File: src/rtl/branch_hazard_sequencer_if.sv
// Decode-stage branch sequencer bundle: pipeline (master) drives hazard/branch
// context, the sequencer (slave) returns stall, flush, forward and counter outputs.
interface branch_hazard_sequencer_if #(
   parameter int CNT_W = 32
);
   logic             BranchD;
   logic             UsesRsD;
   logic             UsesRtD;
   logic [4:0]       RsD;
   logic [4:0]       RtD;
   logic             RegWriteE;
   logic             MemtoRegE;
   logic [4:0]       WriteRegE;
   logic             RegWriteM;
   logic             MemtoRegM;
   logic [4:0]       WriteRegM;
   logic [1:0]       PCSrcD;
   logic             StallExt;
   logic [1:0]       PCSrcF;
   logic             StallF;
   logic             StallD;
   logic             FlushD;
   logic             FlushE;
   logic             ForwardAD;
   logic             ForwardBD;
   logic [CNT_W-1:0] BranchCnt;
   logic [CNT_W-1:0] TakenCnt;
   logic [CNT_W-1:0] StallCnt;

   modport master (
      output BranchD, UsesRsD, UsesRtD, RsD, RtD,
             RegWriteE, MemtoRegE, WriteRegE,
             RegWriteM, MemtoRegM, WriteRegM,
             PCSrcD, StallExt,
      input  PCSrcF, StallF, StallD, FlushD, FlushE,
             ForwardAD, ForwardBD, BranchCnt, TakenCnt, StallCnt
   );

   modport slave (
      input  BranchD, UsesRsD, UsesRtD, RsD, RtD,
             RegWriteE, MemtoRegE, WriteRegE,
             RegWriteM, MemtoRegM, WriteRegM,
             PCSrcD, StallExt,
      output PCSrcF, StallF, StallD, FlushD, FlushE,
             ForwardAD, ForwardBD, BranchCnt, TakenCnt, StallCnt
   );
endinterface

File: src/rtl/branch_hazard_sequencer.sv
// Decode-stage branch sequencer: stalls a hazarded branch for exactly N cycles,
// gates the redirect, selects D-stage forwarding and counts branch events.
module branch_hazard_sequencer #(
   parameter bit DELAY_SLOT = 1'b0,
   parameter int CNT_W      = 32
) (
   input  logic                      clk,
   input  logic                      reset,
   branch_hazard_sequencer_if.slave  bus
);

   typedef enum logic {IDLE, STALL} state_e;

   state_e           state_q, state_d;
   logic             cnt_q, cnt_d;
   logic [CNT_W-1:0] branch_cnt_q, branch_cnt_d;
   logic [CNT_W-1:0] taken_cnt_q, taken_cnt_d;
   logic [CNT_W-1:0] stall_cnt_q, stall_cnt_d;

   logic       rs_e, rt_e, rs_m, rt_m;
   logic [1:0] n_rs, n_rt, n_need;
   logic       stall, resolve;

   assign rs_e = bus.UsesRsD & bus.RegWriteE & (bus.WriteRegE == bus.RsD) & (bus.RsD != 5'd0);
   assign rt_e = bus.UsesRtD & bus.RegWriteE & (bus.WriteRegE == bus.RtD) & (bus.RtD != 5'd0);
   assign rs_m = bus.UsesRsD & bus.RegWriteM & (bus.WriteRegM == bus.RsD) & (bus.RsD != 5'd0);
   assign rt_m = bus.UsesRtD & bus.RegWriteM & (bus.WriteRegM == bus.RtD) & (bus.RtD != 5'd0);

   // NOTE: every always_comb output gets a default first so no path can infer a latch.
   always_comb begin
      n_rs = 2'd0;
      n_rt = 2'd0;
      if (rs_e)                      n_rs = bus.MemtoRegE ? 2'd2 : 2'd1;
      else if (rs_m & bus.MemtoRegM) n_rs = 2'd1;
      if (rt_e)                      n_rt = bus.MemtoRegE ? 2'd2 : 2'd1;
      else if (rt_m & bus.MemtoRegM) n_rt = 2'd1;
      n_need = (n_rs > n_rt) ? n_rs : n_rt;
   end

   // cnt holds the stall cycles still owed after the current one; STALL with cnt 0 is the resolve cycle.
   assign stall   = ((state_q == IDLE) & bus.BranchD & (n_need != 2'd0))
                  | ((state_q == STALL) & (cnt_q != 1'b0));
   assign resolve = bus.BranchD & ~stall & ~bus.StallExt;

   always_comb begin
      state_d = state_q;
      cnt_d   = cnt_q;
      case (state_q)
         IDLE: begin
            if (bus.BranchD && (n_need != 2'd0) && !bus.StallExt) begin
               state_d = STALL;
               cnt_d   = (n_need == 2'd2);
            end
         end
         STALL: begin
            if (!bus.StallExt) begin
               if (cnt_q == 1'b0) state_d = IDLE;
               else               cnt_d   = cnt_q - 1'b1;
            end
         end
         default: begin
            state_d = IDLE;
            cnt_d   = 1'b0;
         end
      endcase
   end

   always_comb begin
      branch_cnt_d = branch_cnt_q;
      taken_cnt_d  = taken_cnt_q;
      stall_cnt_d  = stall_cnt_q;
      if (resolve && (branch_cnt_q != '1))
         branch_cnt_d = branch_cnt_q + CNT_W'(1);
      if (resolve && (bus.PCSrcD != 2'b00) && (taken_cnt_q != '1))
         taken_cnt_d = taken_cnt_q + CNT_W'(1);
      if (stall && !bus.StallExt && (stall_cnt_q != '1))
         stall_cnt_d = stall_cnt_q + CNT_W'(1);
   end

   // NOTE: state uses non-blocking assignments so every register samples pre-edge values.
   always_ff @(posedge clk) begin
      if (reset) begin
         state_q      <= IDLE;
         cnt_q        <= 1'b0;
         branch_cnt_q <= '0;
         taken_cnt_q  <= '0;
         stall_cnt_q  <= '0;
      end else begin
         state_q      <= state_d;
         cnt_q        <= cnt_d;
         branch_cnt_q <= branch_cnt_d;
         taken_cnt_q  <= taken_cnt_d;
         stall_cnt_q  <= stall_cnt_d;
      end
   end

   assign bus.PCSrcF    = stall ? 2'b00 : bus.PCSrcD;
   assign bus.StallF    = stall;
   assign bus.StallD    = stall;
   assign bus.FlushE    = stall;
   assign bus.FlushD    = ~DELAY_SLOT & ~stall & ~bus.StallExt & (bus.PCSrcF != 2'b00);
   assign bus.ForwardAD = rs_m & ~bus.MemtoRegM;
   assign bus.ForwardBD = rt_m & ~bus.MemtoRegM;
   assign bus.BranchCnt = branch_cnt_q;
   assign bus.TakenCnt  = taken_cnt_q;
   assign bus.StallCnt  = stall_cnt_q;

endmodule

File: src/flat_wrapper.sv
// flat-port wrapper written by rule: the top's interface ports become plain ports
module branch_hazard_sequencer_flat 
#(
   parameter bit DELAY_SLOT = 1'b0,
   parameter int CNT_W      = 32
)
  (clk, reset, bus_BranchD, bus_UsesRsD, bus_UsesRtD, bus_RsD, bus_RtD, bus_RegWriteE, bus_MemtoRegE, bus_WriteRegE, bus_RegWriteM, bus_MemtoRegM, bus_WriteRegM, bus_PCSrcD, bus_StallExt, bus_PCSrcF, bus_StallF, bus_StallD, bus_FlushD, bus_FlushE, bus_ForwardAD, bus_ForwardBD, bus_BranchCnt, bus_TakenCnt, bus_StallCnt);
  branch_hazard_sequencer_if #(.CNT_W(CNT_W)) bus_i ();
  input  logic clk;
  input  logic reset;
  input wire logic [$bits(bus_i.BranchD)-1:0] bus_BranchD;
  input wire logic [$bits(bus_i.UsesRsD)-1:0] bus_UsesRsD;
  input wire logic [$bits(bus_i.UsesRtD)-1:0] bus_UsesRtD;
  input wire logic [$bits(bus_i.RsD)-1:0] bus_RsD;
  input wire logic [$bits(bus_i.RtD)-1:0] bus_RtD;
  input wire logic [$bits(bus_i.RegWriteE)-1:0] bus_RegWriteE;
  input wire logic [$bits(bus_i.MemtoRegE)-1:0] bus_MemtoRegE;
  input wire logic [$bits(bus_i.WriteRegE)-1:0] bus_WriteRegE;
  input wire logic [$bits(bus_i.RegWriteM)-1:0] bus_RegWriteM;
  input wire logic [$bits(bus_i.MemtoRegM)-1:0] bus_MemtoRegM;
  input wire logic [$bits(bus_i.WriteRegM)-1:0] bus_WriteRegM;
  input wire logic [$bits(bus_i.PCSrcD)-1:0] bus_PCSrcD;
  input wire logic [$bits(bus_i.StallExt)-1:0] bus_StallExt;
  output wire logic [$bits(bus_i.PCSrcF)-1:0] bus_PCSrcF;
  output wire logic [$bits(bus_i.StallF)-1:0] bus_StallF;
  output wire logic [$bits(bus_i.StallD)-1:0] bus_StallD;
  output wire logic [$bits(bus_i.FlushD)-1:0] bus_FlushD;
  output wire logic [$bits(bus_i.FlushE)-1:0] bus_FlushE;
  output wire logic [$bits(bus_i.ForwardAD)-1:0] bus_ForwardAD;
  output wire logic [$bits(bus_i.ForwardBD)-1:0] bus_ForwardBD;
  output wire logic [$bits(bus_i.BranchCnt)-1:0] bus_BranchCnt;
  output wire logic [$bits(bus_i.TakenCnt)-1:0] bus_TakenCnt;
  output wire logic [$bits(bus_i.StallCnt)-1:0] bus_StallCnt;
  assign bus_i.BranchD = bus_BranchD;
  assign bus_i.UsesRsD = bus_UsesRsD;
  assign bus_i.UsesRtD = bus_UsesRtD;
  assign bus_i.RsD = bus_RsD;
  assign bus_i.RtD = bus_RtD;
  assign bus_i.RegWriteE = bus_RegWriteE;
  assign bus_i.MemtoRegE = bus_MemtoRegE;
  assign bus_i.WriteRegE = bus_WriteRegE;
  assign bus_i.RegWriteM = bus_RegWriteM;
  assign bus_i.MemtoRegM = bus_MemtoRegM;
  assign bus_i.WriteRegM = bus_WriteRegM;
  assign bus_i.PCSrcD = bus_PCSrcD;
  assign bus_i.StallExt = bus_StallExt;
  assign bus_PCSrcF = bus_i.PCSrcF;
  assign bus_StallF = bus_i.StallF;
  assign bus_StallD = bus_i.StallD;
  assign bus_FlushD = bus_i.FlushD;
  assign bus_FlushE = bus_i.FlushE;
  assign bus_ForwardAD = bus_i.ForwardAD;
  assign bus_ForwardBD = bus_i.ForwardBD;
  assign bus_BranchCnt = bus_i.BranchCnt;
  assign bus_TakenCnt = bus_i.TakenCnt;
  assign bus_StallCnt = bus_i.StallCnt;
  branch_hazard_sequencer #(.DELAY_SLOT(DELAY_SLOT), .CNT_W(CNT_W)) u_core (.clk(clk), .reset(reset), .bus(bus_i));
endmodule
File: config.mk
export PLATFORM = ihp-sg13g2
export DESIGN_NAME = branch_hazard_sequencer_flat
export DESIGN_NICKNAME = d
export VERILOG_FILES = /design/src/rtl/branch_hazard_sequencer_if.sv /design/src/rtl/branch_hazard_sequencer.sv /design/src/flat_wrapper.sv
export SDC_FILE = /design/constraint.sdc
export NUM_CORES = 1
export LEC_CHECK = 0
export BUFFER_PORTS_ARGS = -buffer_cell sg13g2_buf_2
export CAP_MARGIN = 20
export CORE_UTILIZATION = 60
export DETAILED_ROUTE_END_ITERATION = 16
export PLACE_DENSITY = 0.88
export SYNTH_ARGS = -nofsm -noshare
export SYNTH_HDL_FRONTEND = slang
export SYNTH_SLANG_ARGS = --single-unit
File: constraint.sdc
create_clock -name clk -period 3.2 [get_ports clk]
set_input_delay 0.32 -clock clk [delete_from_list [all_inputs] [get_ports clk]]
set_output_delay 0.32 -clock clk [all_outputs]
set_load 0.02 [all_outputs]
# After elaboration in Yosys (flattened, before gate mapping)
# Index checks and enable logic that the tools add are counted.
[word_totals] wordCells=77 input_bits=32 latchBits=0 n_memories=0 ramBits=0 regBits=98 romBits=0
[classes] shift=0 n_addsub=4 mul=0 reduce_logical=14 n_lt_le_gt_ge=1 n_eq_ne=10 bitwise_logic=28 muxes=15 div=0
[ops] op="$add A32 B1 Y32 const B" count=3
[ops] op="$ne A32 B32 Y1 const B" count=3
[ops] op="$and A1 B1 Y1" count=23
[ops] op="$eq A5 B5 Y1" count=4
[ops] op="$mux W2" count=5
[ops] op="$reduce_bool A5 Y1" count=2
[ops] op="$mux W1" count=8
[ops] op="$logic_and A1 B1 Y1" count=7
[ops] op="$reduce_bool A2 Y1" count=3
[ops] op="$ne A2 B2 Y1 const B" count=2
[ops] op="$not A1 Y1" count=4
[ops] op="$pmux W1 S2" count=2
[ops] op="$eq A2 B2 Y1 const B" count=1
[ops] op="$gt A2 B2 Y1" count=1
[ops] op="$reduce_and A2 Y1" count=1
[ops] op="$logic_not A1 Y1" count=1
[ops] op="$or A1 B1 Y1" count=1
[ops] op="$sub A1 B1 Y1 const B" count=1

# Depth between registers and ports, before layout
[logic_depth] word_depth=16 mapped_depth=12 mapped_depth_nobuf=8

# Worst setup path after synthesis
# OpenSTA, ideal clock, no wires.
[synth_timing] path_kind="input-to-output" start="input port bus_RsD[1]" end="output port bus_FlushD" t_arrival_ns=1.454 slack_ns=1.426 required_time_ns=2.880 n_path_buf=2 cell_stages=9 path_cell_list="nor4_2 > a221oi_1 > a22oi_1 > o21ai_1 > buf_4 > a21oi_2 > inv_4 > buf_8 > nor3_1"
[synth_via] elab_chain_len=14 word_cells_on_any_way=20
[synth_lines] item="from (decl)" line_no="flat_wrapper.sv:14" rtl="input wire logic [$bits(bus_i.RsD)-1:0] bus_RsD;"
[synth_lines] item="$eq A5 B5 Y1" line_no="branch_hazard_sequencer.sv:26" rtl="assign rs_m = bus.UsesRsD & bus.RegWriteM & (bus.WriteRegM == bus.RsD) & (bus.RsD != 5'd0);"
[synth_lines] item="$and A1 B1 Y1 (2 in a row)" line_no="branch_hazard_sequencer.sv:26"
[synth_lines] item="$and A1 B1 Y1" line_no="branch_hazard_sequencer.sv:34" rtl="else if (rs_m & bus.MemtoRegM) n_rs = 2'd1;"
[synth_lines] item="$mux W1" line_no="branch_hazard_sequencer.sv:34"
[synth_lines] item="$mux W2 (*)" line_no="branch_hazard_sequencer.sv:33" rtl="if (rs_e) n_rs = bus.MemtoRegE ? 2'd2 : 2'd1;"
[synth_lines] item="$gt A2 B2 Y1" line_no="branch_hazard_sequencer.sv:37" rtl="n_need = (n_rs > n_rt) ? n_rs : n_rt;"
[synth_lines] item="$mux W2 (*)" line_no="branch_hazard_sequencer.sv:37"
[synth_lines] item="$reduce_bool A2 Y1 (*)" line_no="branch_hazard_sequencer.sv:41" rtl="assign stall = ((state_q == IDLE) & bus.BranchD & (n_need != 2'd0))"
[synth_lines] item="$and A1 B1 Y1 (*)" line_no="branch_hazard_sequencer.sv:41"
[synth_lines] item="$or A1 B1 Y1 (*)" line_no="branch_hazard_sequencer.sv:42" rtl="| ((state_q == STALL) & (cnt_q != 1'b0));"
[synth_lines] item="net bus_FlushE" line_no="flat_wrapper.sv:28" rtl="output wire logic [$bits(bus_i.FlushE)-1:0] bus_FlushE;"
[synth_lines] item="$mux W2 or $not A1 Y1 (tied branches)" line_no="branch_hazard_sequencer.sv:97, branch_hazard_sequencer.sv:101"
[synth_lines] item="$reduce_bool A2 Y1 or $and A1 B1 Y1 (tied branches)" line_no="branch_hazard_sequencer.sv:101" rtl="assign bus.FlushD = ~DELAY_SLOT & ~stall & ~bus.StallExt & (bus.PCSrcF != 2'b00);"
[synth_lines] item="$and A1 B1 Y1 (*)" line_no="branch_hazard_sequencer.sv:101"
[synth_lines] item="to (decl)" line_no="flat_wrapper.sv:27" rtl="output wire logic [$bits(bus_i.FlushD)-1:0] bus_FlushD;"
# Mark *: on every way through the listed nets, which the timed path passes. The rest lies on a longest branch.

# Worst setup path after layout
[layout_timing] start="input port bus_RtD[4]" end="register u_core.stall_cnt_q[12], in the netlist u_core.bus.StallCnt[12]"
[layout_via] elab_chain_len=13 word_cells_on_any_way=17
[layout_lines] item="from (decl)" line_no="flat_wrapper.sv:15" rtl="input wire logic [$bits(bus_i.RtD)-1:0] bus_RtD;"
[layout_lines] item="$eq A5 B5 Y1" line_no="branch_hazard_sequencer.sv:27" rtl="assign rt_m = bus.UsesRtD & bus.RegWriteM & (bus.WriteRegM == bus.RtD) & (bus.RtD != 5'd0);"
[layout_lines] item="$and A1 B1 Y1 (2 in a row)" line_no="branch_hazard_sequencer.sv:27"
[layout_lines] item="$and A1 B1 Y1" line_no="branch_hazard_sequencer.sv:36" rtl="else if (rt_m & bus.MemtoRegM) n_rt = 2'd1;"
[layout_lines] item="$mux W1" line_no="branch_hazard_sequencer.sv:36"
[layout_lines] item="$mux W2 (*)" line_no="branch_hazard_sequencer.sv:35" rtl="if (rt_e) n_rt = bus.MemtoRegE ? 2'd2 : 2'd1;"
[layout_lines] item="$gt A2 B2 Y1" line_no="branch_hazard_sequencer.sv:37"
[layout_lines] item="$mux W2 (*)" line_no="branch_hazard_sequencer.sv:37"
[layout_lines] item="$reduce_bool A2 Y1 (*)" line_no="branch_hazard_sequencer.sv:41"
[layout_lines] item="$and A1 B1 Y1 (*)" line_no="branch_hazard_sequencer.sv:41"
[layout_lines] item="$or A1 B1 Y1 (*)" line_no="branch_hazard_sequencer.sv:42"
[layout_lines] item="$logic_and A1 B1 Y1 (*) (2 in a row)" line_no="branch_hazard_sequencer.sv:76" rtl="if (stall && !bus.StallExt && (stall_cnt_q != '1))"
[layout_lines] item="to (signal assigned)" line_no="branch_hazard_sequencer.sv:93" rtl="stall_cnt_q <= stall_cnt_d;"
[layout_lines] item="to (decl)" line_no="branch_hazard_sequencer.sv:18" rtl="logic [CNT_W-1:0] stall_cnt_q, stall_cnt_d;"
# Every way passes the cells marked *; elsewhere a longest branch is shown, timed or not.
# A chain may end at the register's enable or synchronous reset.

==> key figures <==
GRT
  – First-pass GRT wire length: 36880 µm
  – Initial antenna violation count: 0
  – GRT Overall Usage: 10.20%
  – GR Overflow Total: 0
  – Vias in the first global route: 5737
  – Largest net degree at the start of global routing: 17

Layout
  – Ant diodes: 0
  – Layout Nets: 1020
  – Share of post-route cells with drive strength above 1: 16.70%
  – Layout Area Growth over Synthesis: 21.19%

Drt
  – DR iter-0 viols: 303
  – Vias/cell: 5.753
  – Total wire length: 22940 µm
  – ANT nets after route: 0
  – First-pass iteration count of the detailed router: 4
  – Vias: 5753
  – DRC Markers: 0
  – WL/cell: 22.94 µm

Hold path
  – Hold Crit Class: in2reg

Clock network
  – Post-cts gate resize count: 0
  – Num Clock Sinks: 98
  – Max Root-Sink Buffers: 2
  – Clock Latency Late Sink: 0.30 ns
  – CTS clk-pin slew, worst paths: 0.03 ns
  – Num CTS Buffers: 17
  – Setup bufs post-CTS: 0
  – Cts hold-fix bufs: 0
  – H-tree depth reported by CTS: 4
  – CTS tree: done
  – Root Buffer: buf_8

Worst setup path
  – CP top delay family: compound AO/OA/AOI/OAI gates
  – Crit path cell chain: buf_2, or2_1, a221oi_1, a22oi_1, o21ai_1, a21oi_2, buf_1, buf_1, buf_1, nor4_1, mux2_1
  – Bufs and invs on worst path: 4
  – Slowest cell on crit path: o21ai_1
  – Nature of the critical path startpoint: input port
  – CP Class: in2reg
  – Arr. time, crit path: 2.34 ns
  – CP peak stage delay: 0.32 ns
  – Worst EP required: 3.38 ns
  – Worst path most repeated cell: buf_1
  – CP max FO: 8
  – CP endpoint kind: flip-flop

Yosys
  – Post-synthesis xor/xnor area fraction: 2.374%
  – Seq cells post-synth: 98
  – Cell count after synthesis: 742
  – Synth unique cells: 37
  – Yosys warns: 1
  – Post-Syn Area: 11620 µm²
  – Mux cell area share after synthesis: 9.995%
  – Syn avg cell area: 15.66 µm²
  – Simple-gate share of the synthesized area: 33.58%
  – Yosys top cell by area: dfrbpq_1
  – Share of the synthesized area in the top cell type: 41.32%
  – Largest family of logic cells by synthesized area: simple AND/OR/NAND/NOR gates
  – Compound-Gate Fraction of Synth Area: 5.731%
  – Post-synthesis sequential area ratio: 41.32%
  – Area contributors post-synth: dfrbpq_1, mux2_1, nor2_1, nor2b_1, nand4_1

STA
  – Hold Slack: 0.2747 ns
  – Worst slew margin: 83.25%
  – Pins over their fanout limit: 1
  – Post-Route Setup TNS: 0 ns
  – RSZ-0062 raised after global routing: no
  – Slew Limit Fails: 0
  – # setup viols final: 0
  – Fin. Hold Viols: 0
  – Fmax: 462.1 MHz
  – Least-Margin Pin Slew: 0.4200 ns
  – Tcrit/Tclk final: 67.62%
  – Clock Skews: 0.01672 ns
  – Fin crit period: 2.164 ns

Status
  – Status: finished with violations
  – Violated checks: fanout limit

Die
  – Die ar.: 30330 µm²
  – IO Pins: 136
  – Tapcells: 0
  – Chip Width: 174.2 µm
  – Row cnt: 36
  – Initial Util: 61.54%
  – Total core area: 18880 µm²
  – Die H: 174.2 µm

Placement
  – Post-DP HPWL: 17690 µm
  – RePlAce Congestion: 0.5908
  – # port buffers: 135

Power and ir drop
  – Power Density: 208.5 nW/µm²
  – Maximum vdd drop: 4.791 mV
  – Leak Pwr: 0.3711 µW

Flow run
  – MaxCap Viol Count: 0
cell usage in the layout, fill, tap and decap left out, types with 8 or more instances in the layout:
master and instances:
buf_2 135, nor2_1 98, dfrbpq_1 98, tiehi 98
nor2b_1 67, mux2_1 64, inv_1 45, buf_1 45
nand2_1 42, nand4_1 34, nand3_1 34, nor3_1 29
o21ai_1 26, nor4_1 23, a21oi_1 22, and2_1 19
xor2_1 16, buf_16 16, and4_1 15, and3_1 10
nor4_2 8, a221oi_1 8, or3_1 8
routing by layer:
metal / wire length (µm) / share of wire (%) / vias up / track usage (%)
Metal4: 826 / 3.6 / 3 / 0.2388
Metal2: 12210 / 53 / 2539 / 26.47
Metal3: 9886 / 43 / 133 / 15.44
Metal1: - / - / 3078 / -
Metal5: 23 / 0.10 / - / 0
Yosys cell counts:
| library cell | n |
|---|---|
| a21oi_1 | 22 |
| inv_1 | 31 |
| nor4_2 | 8 |
| xnor2_1 | 3 |
| nand2_1 | 42 |
| a22oi_1 | 2 |
| or3_1 | 8 |
| nor2b_1 | 67 |
| and3_1 | 10 |
| nand3_1 | 34 |
| or4_1 | 7 |
| inv_4 | 1 |
| a21oi_2 | 2 |
| nand4_1 | 34 |
| and4_1 | 15 |
| o21ai_1 | 26 |
| and2_1 | 19 |
| nor2b_2 | 1 |
| tiehi | 1 |
| nor3_1 | 29 |
| nor2_1 | 98 |
| nand2b_1 | 4 |
| buf_4 | 7 |
| nor4_1 | 23 |
| xor2_1 | 16 |
| or2_2 | 1 |
| buf_1 | 26 |
| a221oi_1 | 8 |
| inv_2 | 1 |
| dfrbpq_1 | 98 |
| or2_1 | 7 |
| a21o_1 | 5 |
| mux2_1 | 64 |
| or4_2 | 1 |
| buf_8 | 12 |
| buf_2 | 5 |
| nand3b_1 | 4 |
cell families (layout without fill, tap and decap cells):
kind of cell,count (synthesis),after routing
AOI/OAI and AO/OA,65,65
xor gates and xnor gates,19,19
buffers and inverters,83,244
DFF,98,98
muxes,64,64
other,1,98
and+or+nand+nor,412,412
final cells by class:
cell class | count | area (µm²)
clock buffers | 17 | 749.3
clock inverters | 14 | 76.20
fillers | 889 | 4797
inverters | 33 | 186.9
multi-input cells | 560 | 6004
flip-flops and latches | 98 | 4801
tie cells | 98 | 711.2
repair buffers | 180 | 1551
worst paths after layout:
path / startpoint / to / slack [ns] / cells past startpoint
worst min register to register: u_core.bus.BranchCnt[29]$_SDFFE_PP0P_ / u_core.bus.BranchCnt[29]$_SDFFE_PP0P_ / 0.31 / 2
worst max-delay path: bus_RtD[4] / u_core.bus.StallCnt[12]$_SDFFE_PP0P_ / 1.04 / 11
worst max register to register: u_core.bus.StallCnt[1]$_SDFFE_PP0P_ / u_core.bus.StallCnt[17]$_SDFFE_PP0P_ / 1.23 / 7
worst min-delay path: bus_BranchD / u_core.state_q$_SDFF_PP0_ / 0.27 / 3
worst min-delay path: cells and delay by family:
family                 cells  cell delay [ns]
AOI/OAI and AO/OA          1             0.10
buffers and inverters      1             0.07
and+or+nand+nor            1             0.05
flip-flops by register name, summed over array words and instances, names as in the netlist:
| name | cells |
|---|---|
| u_core.bus.BranchCnt | 32 |
| u_core.cnt_q | 1 |
| u_core.bus.StallCnt | 32 |
| u_core.bus.TakenCnt | 32 |
| u_core.state_q | 1 |
where the power goes:
| part | switching, µW | internal [µW] |
|---|---|---|
| logic | 85.5 | 39.8 |
| registers | 2.66 | 1660 |
| clock network | 385 | 761 |
| total | 473 | 2460 |
per-stage QoR:
stage               utilization [%]  std cells  setup WS, ns  cell area, µm²  power, µW
floorplan                         -        839         1.426           12320       1768
global placement              70.21        969        0.9195           13250       1796
detailed placement            70.21        969        0.7983           13250       1801
CTS                           74.59       1000         1.086           14080       2953
global route                  74.59       1000        0.9074           14080       3017
finish                        74.59       1000         1.036           14080       2936
(Power assumes the default switching activity.)
